--- src/rtl/video_dram_arb_pkg.sv ---
// Shared definitions for the video/CPU DRAM arbiter: cycle-type encoding,
// phase count and refresh defaults.
package video_dram_arb_pkg;

    typedef enum logic [1:0] {
        CycIdle  = 2'd0,
        CycVideo = 2'd1,
        CycCpu   = 2'd2,
        CycRfsh  = 2'd3
    } cyc_e;

    localparam int unsigned NumPhases     = 4;
    localparam int unsigned DefRfshPeriod = 96;
    localparam int unsigned StarveWraps   = 4;
    localparam int unsigned AddrW         = 21;
    localparam int unsigned DataW         = 16;

endpackage

--- src/rtl/dram_rfsh_timer.sv ---
// Refresh interval timer with a single pending bit and a starvation counter
// that forces refresh when video keeps the bus busy.
module dram_rfsh_timer
    import video_dram_arb_pkg::*;
#(
    parameter int unsigned RFSH_PERIOD = DefRfshPeriod
) (
    input  logic clk,
    input  logic rst,
    input  logic i_tick,
    input  logic i_grant,
    output logic o_pending,
    output logic o_force
);

    logic [7:0] r_cnt;
    logic       r_pending;
    logic [2:0] r_starve;
    logic       w_wrap;

    assign w_wrap = i_tick && (r_cnt == 8'(RFSH_PERIOD - 1));

    // r_starve counts wraps since the pending refresh was raised, including the raising wrap.
    always_ff @(posedge clk) begin
        if (rst) begin
            r_cnt     <= 8'd0;
            r_pending <= 1'b0;
            r_starve  <= 3'd0;
        end else begin
            if (i_tick) begin
                r_cnt <= w_wrap ? 8'd0 : r_cnt + 8'd1;
            end
            if (i_grant) begin
                r_pending <= 1'b0;
                r_starve  <= 3'd0;
            end else if (w_wrap) begin
                r_pending <= 1'b1;
                if (r_starve != 3'(StarveWraps)) begin
                    r_starve <= r_starve + 3'd1;
                end
            end
        end
    end

    assign o_pending = r_pending;
    assign o_force   = r_pending && (r_starve == 3'(StarveWraps));

endmodule

--- src/rtl/video_dram_arb.sv ---
// Four-phase DRAM arbiter sharing one DRAM between a video fetcher, a CPU
// port and periodic refresh.
module video_dram_arb
    import video_dram_arb_pkg::*;
#(
    parameter int unsigned RFSH_PERIOD = DefRfshPeriod
) (
    input  logic             clk,
    input  logic             rst,
    input  logic             video_req,
    input  logic [AddrW-1:0] video_addr,
    output logic             video_next,
    output logic             video_strobe,
    output logic [DataW-1:0] video_data,
    input  logic             cpu_req,
    input  logic [AddrW-1:0] cpu_addr,
    input  logic             cpu_rnw,
    input  logic [DataW-1:0] cpu_wrdata,
    input  logic [1:0]       cpu_bsel,
    output logic             cpu_next,
    output logic             cpu_strobe,
    output logic [DataW-1:0] cpu_rddata,
    output logic [AddrW-1:0] dram_addr,
    output logic             dram_cs,
    output logic             dram_we,
    output logic [1:0]       dram_bsel,
    output logic [DataW-1:0] dram_wrdata,
    output logic             dram_rfsh,
    input  logic [DataW-1:0] dram_rddata
);

    logic [1:0]       r_phase;
    cyc_e             r_cyc;
    logic [AddrW-1:0] r_addr;
    logic             r_cs;
    logic             r_we;
    logic [1:0]       r_bsel;
    logic [DataW-1:0] r_wrdata;
    logic             r_rfsh;
    logic             r_vstb;
    logic [DataW-1:0] r_vdata;
    logic             r_cstb;
    logic [DataW-1:0] r_cdata;

    cyc_e             w_grant;
    logic             w_ph0;
    logic             w_ph3;
    logic             w_pending;
    logic             w_force;

    assign w_ph0 = (r_phase == 2'd0);
    assign w_ph3 = (r_phase == 2'(NumPhases - 1));

    dram_rfsh_timer #(
        .RFSH_PERIOD (RFSH_PERIOD)
    ) u_rfsh_timer (
        .clk       (clk),
        .rst       (rst),
        .i_tick    (w_ph3),
        .i_grant   (w_grant == CycRfsh),
        .o_pending (w_pending),
        .o_force   (w_force)
    );

    // Grant is only non-idle in phase 0; rst gates it so no next pulse leaks out.
    always_comb begin
        w_grant = CycIdle;
        if (w_ph0 && !rst) begin
            if (w_force) begin
                w_grant = CycRfsh;
            end else if (video_req) begin
                w_grant = CycVideo;
            end else if (w_pending) begin
                w_grant = CycRfsh;
            end else if (cpu_req) begin
                w_grant = CycCpu;
            end
        end
    end

    assign video_next = (w_grant == CycVideo);
    assign cpu_next   = (w_grant == CycCpu);

    always_ff @(posedge clk) begin
        if (rst) begin
            r_phase  <= 2'd0;
            r_cyc    <= CycIdle;
            r_addr   <= '0;
            r_cs     <= 1'b0;
            r_we     <= 1'b0;
            r_bsel   <= 2'b00;
            r_wrdata <= '0;
            r_rfsh   <= 1'b0;
            r_vstb   <= 1'b0;
            r_vdata  <= '0;
            r_cstb   <= 1'b0;
            r_cdata  <= '0;
        end else begin
            r_phase <= r_phase + 2'd1;
            r_cs    <= 1'b0;
            r_rfsh  <= 1'b0;
            r_vstb  <= 1'b0;
            r_cstb  <= 1'b0;

            // Bus fields change only here, so they hold through phase 3.
            if (w_ph0) begin
                r_cyc <= w_grant;
                unique case (w_grant)
                    CycVideo: begin
                        r_addr <= video_addr;
                        r_we   <= 1'b0;
                        r_bsel <= 2'b11;
                        r_cs   <= 1'b1;
                    end
                    CycCpu: begin
                        r_addr   <= cpu_addr;
                        r_we     <= !cpu_rnw;
                        r_bsel   <= cpu_bsel;
                        r_wrdata <= cpu_wrdata;
                        r_cs     <= 1'b1;
                    end
                    CycRfsh: begin
                        r_we   <= 1'b0;
                        r_rfsh <= 1'b1;
                    end
                    CycIdle: begin
                        r_we <= 1'b0;
                    end
                endcase
            end

            if (w_ph3) begin
                if (r_cyc == CycVideo) begin
                    r_vdata <= dram_rddata;
                    r_vstb  <= 1'b1;
                end
                if ((r_cyc == CycCpu) && !r_we) begin
                    r_cdata <= dram_rddata;
                    r_cstb  <= 1'b1;
                end
            end
        end
    end

    assign dram_addr    = r_addr;
    assign dram_cs      = r_cs;
    assign dram_we      = r_we;
    assign dram_bsel    = r_bsel;
    assign dram_wrdata  = r_wrdata;
    assign dram_rfsh    = r_rfsh;
    assign video_strobe = r_vstb;
    assign video_data   = r_vdata;
    assign cpu_strobe   = r_cstb;
    assign cpu_rddata   = r_cdata;

endmodule

--- config.mk ---
export PLATFORM = asap7
export DESIGN_NAME = video_dram_arb
export DESIGN_NICKNAME = d
export VERILOG_FILES = /design/src/rtl/video_dram_arb_pkg.sv /design/src/rtl/dram_rfsh_timer.sv /design/src/rtl/video_dram_arb.sv
export SDC_FILE = /design/constraint.sdc
export NUM_CORES = 1
export LEC_CHECK = 0
export BUFFER_PORTS_ARGS = -buffer_cell BUFx4_ASAP7_75t_R
export CAP_MARGIN = 25
export CORE_MARGIN = 1.2
export CORE_UTILIZATION = 40
export CORNER = BC
export DETAILED_ROUTE_END_ITERATION = 6
export GPL_TIMING_DRIVEN = 1
export PLACE_DENSITY = 0.67
export SETUP_SLACK_MARGIN = 15.0
export SYNTH_ARGS = -nofsm -noshare
export SYNTH_HDL_FRONTEND = slang
export SYNTH_SLANG_ARGS = --single-unit
--- constraint.sdc ---
# times in ps, capacitances in fF
create_clock -name clk -period 230 [get_ports clk]
set_input_delay 11.5 -clock clk [delete_from_list [all_inputs] [get_ports clk]]
set_output_delay 11.5 -clock clk [all_outputs]
set_load 1 [all_outputs]
# After elaboration in Yosys (flattened, before gate mapping)
# Cells that the tools add are included.
# classes
addsub	3
n_eq_ne	9
mux	13
bitwise_logic	2
n_reduce_logical	20
# op_table
op	count
$pmux 21 s2	1
$mux 2	5
$reduce_and 2->1	5
$add 8x1->8 const B	1
$eq 2x2->1 const B	4
$eq 8x7->1 const B	1
$mux 8	1
$reduce_or 2->1	4
$eq 2x1->1 const B	2
$logic_and 1x1->1	4
$logic_not 2->1	2
$mux 1	4
$pmux 2 s2	1
$add 3x1->3 const B	1
$eq 3x3->1 const B	1
$logic_not 1->1	3
$ne 3x3->1 const B	1
$reduce_or 3->1	1
$add 2x1->2 const B	1
$not 1->1	2
$pmux 1 s2	1
$reduce_bool 2->1	1
# totals
regBits	92
in_bits	81
out_inout_bits	78
elab_cells	62

# Logic depth before layout (Yosys ltp)
# Gate-level depths: netlist (run 1).
# logic_depth
ltp_word	8
depth_mapped	8
depth_no_buf	6

# Hierarchy
# A second synthesis (run 1) with hierarchy kept.
# hier_totals
cells_unflattened	425
hier_area_um2	56.002
# by_module_without_submodules
module	instances	cells_each	area_each_um2	seq_area_each_um2
video_dram_arb	1	363	47.881	23.328
dram_rfsh_timer	1	62	8.121	3.499

# Worst setup path after synthesis (run 1)
# Ideal clock, no wire load.
# synth_path
kind	register -> register
start	reg r_phase[1]
end	reg u_rfsh_timer.r_starve[2]
setup_ps	14.9
arrival_time_ps	198.2
t_required_ps	215.1
setup_slack_ps	16.9
stages_incl_launch_ff	6
path_buffers	0
period_less_slack_ps	213.1
cell_sequence	DFFHQNx1 OR5x1 OR3x1 OR4x1 XOR2x2 AND2x4
# synth_via
elab_chain_len	5
elab_cells_between_ends	8
cone_classes	eq/ne: 2; mux: 1; reduce/logical: 5
# synth_rtl
item	line_no	source
start, declared	video_dram_arb.sv:32	logic [1:0] r_phase;
start signal, assigned	video_dram_arb.sv:99	r_phase <= r_phase + 2'd1;
$logic_not 2->1	video_dram_arb.sv:51	assign w_ph0 = (r_phase == 2'd0);
$logic_and 1x1->1	video_dram_arb.sv:68	if (w_ph0 && !rst) begin
$mux 2	video_dram_arb.sv:68	
$eq 2x2->1	video_dram_arb.sv:60	.i_grant (w_grant == CycRfsh),
$reduce_or 2->1 (no line)	--	
end signal, assigned	dram_rfsh_timer.sv:39	r_starve <= r_starve + 3'd1;
end, declared	dram_rfsh_timer.sv:18	logic [2:0] r_starve;
# Parallel ways exist; a longest one is shown, timed or not.
# A chain may end at the register's enable or synchronous reset.

# Worst setup path after layout (run 1)
# layout_path
start	reg r_phase[1]
end	out video_next
# layout_via
elab_chain_len	4
# layout_rtl
item	line_no	source
$logic_not 2->1	video_dram_arb.sv:51	
$logic_and 1x1->1	video_dram_arb.sv:68	
$mux 2	video_dram_arb.sv:68	
$eq 2x1->1	video_dram_arb.sv:81	assign video_next = (w_grant == CycVideo);
end, declared	video_dram_arb.sv:12	output logic video_next,
# Every way passes these cells.

==> results.yml, run 1 <==
yosys:
  syn_nets: 539
  yosys-top-cells-area: "DFFHQNx1 (46%), OA211x2 (15%), AND2x2 (7.9%)"
  synth-seq-cells: 92
  synth_cells: 458
  synth_top_area_share: 0.463
  synth_cell_type_count: 26
  synth_flop_cell: "DFFHQNx1"
  post-synth-top-count-cell: "DFFHQNx1"
  syn_area_per_cell_sq_um: 0.126
  yosysSeqAreaShare: 0.463
  synth_common_cells: "DFFHQNx1 (92), INVx1 (91), OA211x2 (72)"
  yosys_warnings: 1
  yosys.area.top_type: "DFFHQNx1"
  async_flop_share: 0
  synthesis.area_sq_um: 57.9
clock_network:
  clockBufferDepth: 2
  ctsRootBufferMaster: "BUFx4"
  clk_latency_ps: 48
  numCtsBuffers: 9
  htree_levels: 3
  cts.sinks: 92
  cts_tree: "done"
  clk_pin_slew_worst_paths_ps: 19
worst_hold_path:
  whs_path_depth: 4
  min_path_type: "primary input to register"
  hold_start: "rst"
  min_to: "dram_bsel[0]"
setup_path:
  timing.rr.end: "cpu_rddata[6]"
  cp.required_ps: 219
  cp_max_fo: 5
  worstRegToRegCells: 7
  crit_arrival_ps: 198
  r2r_start: "r_phase[0]"
  endpoint_kind: "primary output"
  start_kind: "register"
  r2r_setup_slack_ps: 23
  worstSetupPathType: "register to primary output"
  startpoint: "r_phase[1]"
grt:
  grt_usage: 0.0770
  overflow: 0
  grt_pass1_wl_microns: 2090
  grt_pass1_vias: 4475
  grt_max_degree: 82
detailed_routing:
  routed.top_layer: "M5"
  wl_per_cell_microns: 1.79
  first_iter_violations: 103
  m3_length_microns: 599
  totalWireLength_microns: 1340
  route.detailed.drc: 0
  via_count: 4559
  wl_m2_microns: 524
  m4_length_microns: 114
  ant_nets: 0
  viasPerCell: 6.10
  drt-pass1-iter-count: 4
flow_run:
  timing.max_cap.violations: 0
finish:
  drive_gt1_frac: 0.589
  diodes: 0
  post-route-util: 0.582
  syn_to_final_growth_pct: 39.4
  finalNetCount: 738
timing:
  setup_tns_ps: 0
  fin_skew_ps: 3.24
  setup-violations-final: 0
  period_share: 0.912
  slew_viol_final: 0
  worst_pin_slew_ps: 132
  rsz0062_at_grt: "true"
  min_period_ps: 210
  holdWs_ps: 1.82
  finalHoldViolations: 0
  slew_headroom: 0.586
  clock.fmax_ghz: 4.77
power:
  leakage_nw: 56.3
  ir_worst_vdd_mv: 5.32
  pwr_density_cell_mw_per_mm2: 15600
floorplanning:
  core_sq_um: 139
  core.rowCount: 43
  io-pin-count: 159
  start_util: 0.418
  dieArea_sq_um: 208
  chipHeight_microns: 14.4
  die-width_microns: 14.4
place:
  place_congestion: 0.555
  io_buffers: 158
  place_hpwl_microns: 959
outcome:
  outcome: "finished clean"
cells in the final DEF, fill, tap and decap left out, types with 2 or more instances in the layout:
| cell | n |
|---|---|
| OA21x2 | 4 |
| AND3x1 | 6 |
| AO221x1 | 2 |
| OAI21x1 | 4 |
| OR4x1 | 2 |
| BUFx4f | 2 |
| DFFHQNx1 | 92 |
| AND2x2 | 52 |
| OR3x1 | 28 |
| BUFx2 | 42 |
| BUFx12 | 2 |
| OR2x2 | 20 |
| XOR2x2 | 3 |
| OA211x2 | 72 |
| BUFx6f | 3 |
| NOR2x1 | 5 |
| OR5x1 | 2 |
| BUFx4 | 168 |
| NAND2x1 | 37 |
| INVx1 | 90 |
| NAND2x2 | 2 |
| BUFx3 | 15 |
flip-flops by register name, summed over array words and instances (netlist names):
| register | count |
|---|---|
| u_rfsh_timer.o_pending | 1 |
| u_rfsh_timer.r_cnt | 8 |
| dram_rfsh | 1 |
| u_rfsh_timer.r_starve | 3 |
| dram_bsel | 2 |
| dram_cs | 1 |
| r_cyc | 2 |
| dram_wrdata | 16 |
| cpu_rddata | 16 |
| video_data | 16 |
| cpu_strobe | 1 |
| video_strobe | 1 |
| r_phase | 2 |
| dram_addr | 21 |
| dram_we | 1 |
cell type report:
type	instances	area [sq um]
fillers	710	57.9
flip-flops and latches	92	26.8
multi-input cells	245	24.5
repair buffers	218	21.1
inverters	91	3.99
well taps	86	2.51
clock buffers	15	1.76
worst max-delay path, stage by stage (launching register included):
cell and delay, ps:
DFFHQNx1 45, BUFx3 20, AND2x2 20, AND2x2 19, OA211x2 26, BUFx4 19
power by group:
group	internal [W]	switching [W]
combinational	0.000152	0.0000831
sequential	0.000639	0.0000110
clock	0.000184	0.000190
total	0.000975	0.000284
worst max-delay path by stage:
stage	endpoint	slack, ps	depth (start not counted)
floorplan	u_rfsh_timer.r_starve[2]	17	5
global placement	dram_addr[16]	27	7
detailed placement	u_rfsh_timer.r_starve[1]	24	7
CTS	cpu_next	17	5
global route	video_next	14	5
finish	video_next	20	5
per-stage QoR:
step                area (sq um)  total power (W)  std cells  setup WS [ps]
finish                      80.7          0.00126        747           20.2
global route                80.7          0.00129        747           14.1
CTS                         79.9          0.00126        739           17.3
detailed placement          75.3         0.000889        686           24.3
global placement            75.3         0.000889        686           26.9
floorplan                   57.9         0.000788        458           16.9
logic make-up (layout without fill, tap and decap cells):
| group | count (synthesis) | in the layout | share of synthesized area |
|---|---|---|---|
| and+or+nand+nor | 156 | 156 | 0.240 |
| buffers and inverters | 121 | 324 | 0.114 |
| xor gates and xnor gates | 5 | 5 | 0.0141 |
| DFF | 92 | 92 | 0.463 |
| AOI/OAI and AO/OA | 84 | 84 | 0.169 |
timing repair:
action | in CTS | in global routing
gates cloned | 0 | 1
setup buffers | 1 | 4
gates resized for setup | 2 | 3
setup endpoints to repair | 1 | 5
hold buffers | 37 | 3
hold endpoints to repair | 41 | 4
pin swaps | 0 | 3
layer usage:
metal  up-vias  global-route usage
M6           0                   0
M2        2308               0.168
M7           -                   0
M4         109              0.0255
M1        1858                   -
M5           0              0.0431
M3         284               0.143
(Power assumes the default switching activity.)
==> run 2: changes to the inputs <==
Settings changed: RECOVER_POWER set to 25.
==> results.yml, run 2 (same netlist as run 1, synthesis figures left out) <==
setup_path:
  endpoint_kind: "register"
  start_kind: "register"
  cp.required_ps: 270
  crit_arrival_ps: 251
  worstSetupPathType: "register to register"
  cp_max_fo: 17
clock_network:
  numCtsBuffers: 9
  htree_levels: 3
  clockBufferDepth: 2
  ctsRootBufferMaster: "BUFx4"
  clk_latency_ps: 48
  cts.sinks: 92
  cts_tree: "done"
  clk_pin_slew_worst_paths_ps: 19
timing:
  period_share: 0.918
  setup-violations-final: 0
  setup_tns_ps: 0
  worst_pin_slew_ps: 132
  finalHoldViolations: 0
  slew_viol_final: 0
  min_period_ps: 211
  clock.fmax_ghz: 4.73
  setup_ws_ps: 18.8
  slew_headroom: 0.586
  rsz0062_at_grt: "true"
  fin_skew_ps: 3.24
place:
  place_hpwl_microns: 959
  io_buffers: 158
  dp_slack_ps: 24.3
  dp.cells: 686
  place_area_sq_um: 75.3
  place_congestion: 0.555
floorplanning:
  dieArea_sq_um: 208
  io-pin-count: 159
  start_util: 0.418
  core_sq_um: 139
  core.rowCount: 43
  die-width_microns: 14.4
  chipHeight_microns: 14.4
grt:
  grt_pass1_wl_microns: 2090
  grt_busiest_layer: "M2"
  use_m3: 0.143
  use_m4: 0.0255
  grt_usage: 0.0770
  grt_pass1_vias: 4475
  overflow: 0
  grt_max_degree: 82
  m2_usage: 0.168
finish:
  finalInstanceArea_sq_um: 80.7
  final_cell_mix: "BUFx4 (168), DFFHQNx1 (92), INVx1 (90)"
  largest_register_ffs: 21
  syn_to_final_growth_pct: 39.4
  diodes: 0
  post-route-util: 0.582
  n_fill_cell: 711
  drive_gt1_frac: 0.589
  final_common_cell: "BUFx4"
  fin_cells: 747
  finalNetCount: 738
power:
  ir_worst_vdd_mv: 5.32
  pwr_density_cell_mw_per_mm2: 15600
  leakage_nw: 56.3
detailed_routing:
  first_iter_violations: 103
  totalWireLength_microns: 1340
  route.detailed.drc: 0
  wl_m2_microns: 524
  wl_per_cell_microns: 1.79
  viasPerCell: 6.10
  ant_nets: 0
  drt-pass1-iter-count: 4
  m3_length_microns: 599
  m4_length_microns: 114
  via_count: 4560
flow_run:
  timing.max_cap.violations: 0
worst_hold_path:
  min_path_type: "primary input to register"
outcome:
  outcome: "finished clean"
[run 2: cell type report]
cell class                 instances  area [sq um]  area share
inverter                          91          3.99      0.0495
clock buffer                      15          1.76      0.0219
multi-input combinational        245          24.5       0.304
sequential                        92          26.8       0.333
timing repair buffer             218          21.1       0.261
tap                               86          2.51      0.0311
[run 2: stage by stage]
| step | hold slack [ps] | power (W) |
|---|---|---|
| final | 1.82 | 0.00126 |
| after CTS | 0.0871 | 0.00126 |
| after detailed placement | 33.0 | 0.000889 |
| after global placement | 33.1 | 0.000889 |
| after global routing | 0.183 | 0.00129 |
| after floorplan | 21.1 | 0.000788 |
[run 2: timing repair]
action                                 in CTS  in global routing
setup endpoints to repair                   1                  5
endpoints found under the hold margin      41                  4
cloned                                      0                  1
resized for setup                           2                  3
pin swaps                                   0                  3
setup buffers                               1                  4
hold buffers                               37                  3
[run 2: critical path, cell delays in order, from the launching register on]
cell,delay (ps)
DFFHQNx1,46
BUFx2,20
BUFx2,18
OR2x2,21
OR4x1,31
BUFx10,23
NAND2x2,13
OA211x2,20
[run 2: final timing paths]
path | from | cells after the start | slack (ps) | endpoint
setup / recovery | r_phase[0] | 7 | 19 | cpu_rddata[6]
hold / removal | rst | 4 | 2 | dram_bsel[0]
setup reg to reg | r_phase[0] | 7 | 19 | cpu_rddata[6]
hold reg to reg | u_rfsh_timer.r_cnt[2] | 2 | 46 | u_rfsh_timer.r_cnt[2]
[run 2: metal layers]
metal  vias to the layer above  share of wire
M6                           0              0
M2                        2305           0.39
M3                         288           0.45
M5                           0          0.075
M7                           -              0
M1                        1858              -
M4                         109          0.085
[run 2: report_power, final]
part           internal, W  switching, W  total (W)  leakage [nW]
sequential        0.000639     0.0000110   0.000650          15.1
combinational     0.000152     0.0000831   0.000235          39.8
clock             0.000184      0.000190   0.000373          1.40
total             0.000975      0.000284    0.00126          56.3
==> run 3: changes to the inputs <==
Settings changed: ABC_AREA set to 1, PLACE_DENSITY 0.67 to 0.66.
==> results.yml, run 3 <==
outcome:
  outcome: "finished clean"
flow_run:
  timing.max_cap.violations: 0
finish:
  diodes: 0
  drive_gt1_frac: 0.455
  final_common_cell: "BUFx4"
  syn_to_final_growth_pct: 46.3
  fin_cells: 894
  final_cell_mix: "BUFx4 (167), BUFx2 (128), INVx1 (111)"
  largest_register_ffs: 21
  finalNetCount: 878
  finalInstanceArea_sq_um: 95.4
place:
  place_area_sq_um: 82.8
  place_hpwl_microns: 1080
  place_congestion: 0.548
  io_buffers: 158
  dp.cells: 744
  dp_slack_ps: 22.7
power:
  pwr_density_cell_mw_per_mm2: 14300
  ir_worst_vdd_mv: 4.09
  leakage_nw: 60.1
yosys:
  synthesis.area_sq_um: 65.2
  synth_common_cells: "INVx1 (110), DFFHQNx1 (92), AOI21x1 (69)"
  syn_nets: 589
  syn_area_per_cell_sq_um: 0.128
  yosysSeqAreaShare: 0.411
  synthAdderAreaFrac: 0
  synth_comb_area_leader: "compound AO/OA/AOI/OAI gates"
  yosys_warnings: 1
  async_flop_share: 0
  synth_cell_type_count: 28
  synth_top_area_share: 0.411
  yosys-top-cells-area: "DFFHQNx1 (41%), AOI21x1 (12%), OAI21x1 (8.1%)"
  synth-seq-cells: 92
  synth-xor-area-share: 0.00246
  synth_cells: 508
  yosys.area.top_type: "DFFHQNx1"
  synth_flop_cell: "DFFHQNx1"
  yosys.area_share.simple: 0.211
  synth_compound_area_frac: 0.257
  post-synth-top-count-cell: "INVx1"
setup_path:
  crit_arrival_ps: 202
  critPathMaxStageDelay_ps: 41
  path_buf_inv: 4
  cpMaxStageDelayCell: "DFFHQNx1"
  cp.required_ps: 219
  start_kind: "register"
  r2r_setup_slack_ps: 20
  worstSetupPathType: "register to primary output"
  cp_max_fo: 4
  crit_top_cell: "INVx1"
  endpoint_kind: "primary output"
  cp_top_family: "buffers and inverters"
  cp_cell_sequence: "INVx1 > NOR2x1 > INVx1 > NAND2x1 > AOI21x1 > BUFx6f > BUFx4"
timing:
  rsz0062_at_grt: "true"
  worst_pin_slew_ps: 143
  setup_ws_ps: 16.7
  holdWs_ps: 4.23
  clock.fmax_ghz: 4.69
  finalHoldViolations: 0
  fin_skew_ps: 3.16
  setup-violations-final: 0
  slew_viol_final: 0
  min_period_ps: 213
  slew_headroom: 0.552
  setup_tns_ps: 0
  period_share: 0.927
worst_hold_path:
  min_path_type: "primary input to register"
detailed_routing:
  route.detailed.drc: 0
  wl_m2_microns: 529
  first_iter_violations: 86
  wl_per_cell_microns: 1.60
  m4_length_microns: 112
  m3_length_microns: 697
  ant_nets: 0
  viasPerCell: 5.75
  routed.top_layer: "M5"
  totalWireLength_microns: 1430
  via_count: 5144
  drt-pass1-iter-count: 3
clock_network:
  htree_levels: 3
  clk_latency_ps: 49
  cts.sinks: 92
  clockBufferDepth: 2
  numCtsBuffers: 9
  clk_pin_slew_worst_paths_ps: 21
  cts_tree: "done"
  ctsRootBufferMaster: "BUFx4"
grt:
  grt_pass1_wl_microns: 2370
  grt_usage: 0.0789
  grt_max_degree: 64
  grt_pass1_vias: 5273
  overflow: 0
floorplanning:
  io-pin-count: 159
  dieArea_sq_um: 230
  chipHeight_microns: 15.2
  core_sq_um: 158
  start_util: 0.414
  die-width_microns: 15.2
  core.rowCount: 46
==> run 3: cell types whose count changed in the layout (fill, tap and decap cells not counted), moves of 3 or more <==
cell     previous run  this run
NOR2x2              0         4
INVx1              90       111
NOR2x1              5        47
NAND2x1            37        41
OR3x1              28         0
OAI21x1             4        45
AND2x2             52         6
BUFx2              44       128
AOI21x1             1        69
OA211x2            72        17
OA21x2              4         8
OR2x2              20         0
NAND3x1             0        22
BUFx6f              3         6
==> run 3: where the power goes <==
part | switching, W | total (W) | internal, W
clock network | 0.000214 | 0.000470 | 0.000256
registers | 0.00000858 | 0.000633 | 0.000625
logic | 0.000114 | 0.000258 | 0.000145
==> run 3: routing by layer <==
metal / global-route usage / up-vias
M1: - / 2160
M2: 0.161 / 2626
M3: 0.162 / 254
M4: 0.0241 / 104
M5: 0.0365 / 0
M6: 0 / 0
M7: 0 / -
==> run 3: through the flow <==
step | utilization | total power (W)
after floorplan | - | 0.000772
after global placement | 0.526 | 0.000863
after detailed placement | 0.526 | 0.000864
after CTS | 0.605 | 0.00137
after global routing | 0.605 | 0.00140
final | 0.605 | 0.00136
==> run 3: final timing paths <==
kind	start	end	depth (start not counted)
setup / recovery	u_rfsh_timer.o_pending	video_next	7
hold / removal	cpu_bsel[1]	dram_bsel[1]	4
setup reg to reg	u_rfsh_timer.o_pending	dram_addr[10]	10
hold reg to reg	r_cyc[1]	r_cyc[1]	1
==> run 3: cell families after synthesis <==
logic type,after synthesis
AO/OA/AOI/OAI,144
buffers and inverters,141
AND/OR/NAND/NOR,130
flip-flops,92
XOR/XNOR,1
==> run 3: final cells by class <==
class / instances / area [sq um]
clock buffer: 14 / 2.17
clock inverter: 2 / 0.394
fill: 788 / 62.2
inverter: 113 / 5.00
multi-input combinational: 275 / 30.7
sequential: 92 / 26.9
tap: 92 / 2.68
timing repair buffer: 306 / 27.6
==> run 3: worst min-delay path: stages <==
cell and delay, ps:
BUFx2 10, BUFx4 17, OA21x2 16, OA21x2 11
==> run 3: timing repair <==
| item | CTS | global route |
|---|---|---|
| endpoints found under the hold margin | 74 | 0 |
| endpoints found under the setup margin | 2 | 12 |
| gates resized for setup | 5 | 2 |
| hold buffers | 127 | 0 |
| setup buffers | 7 | 0 |
| pin swaps | 2 | 0 |
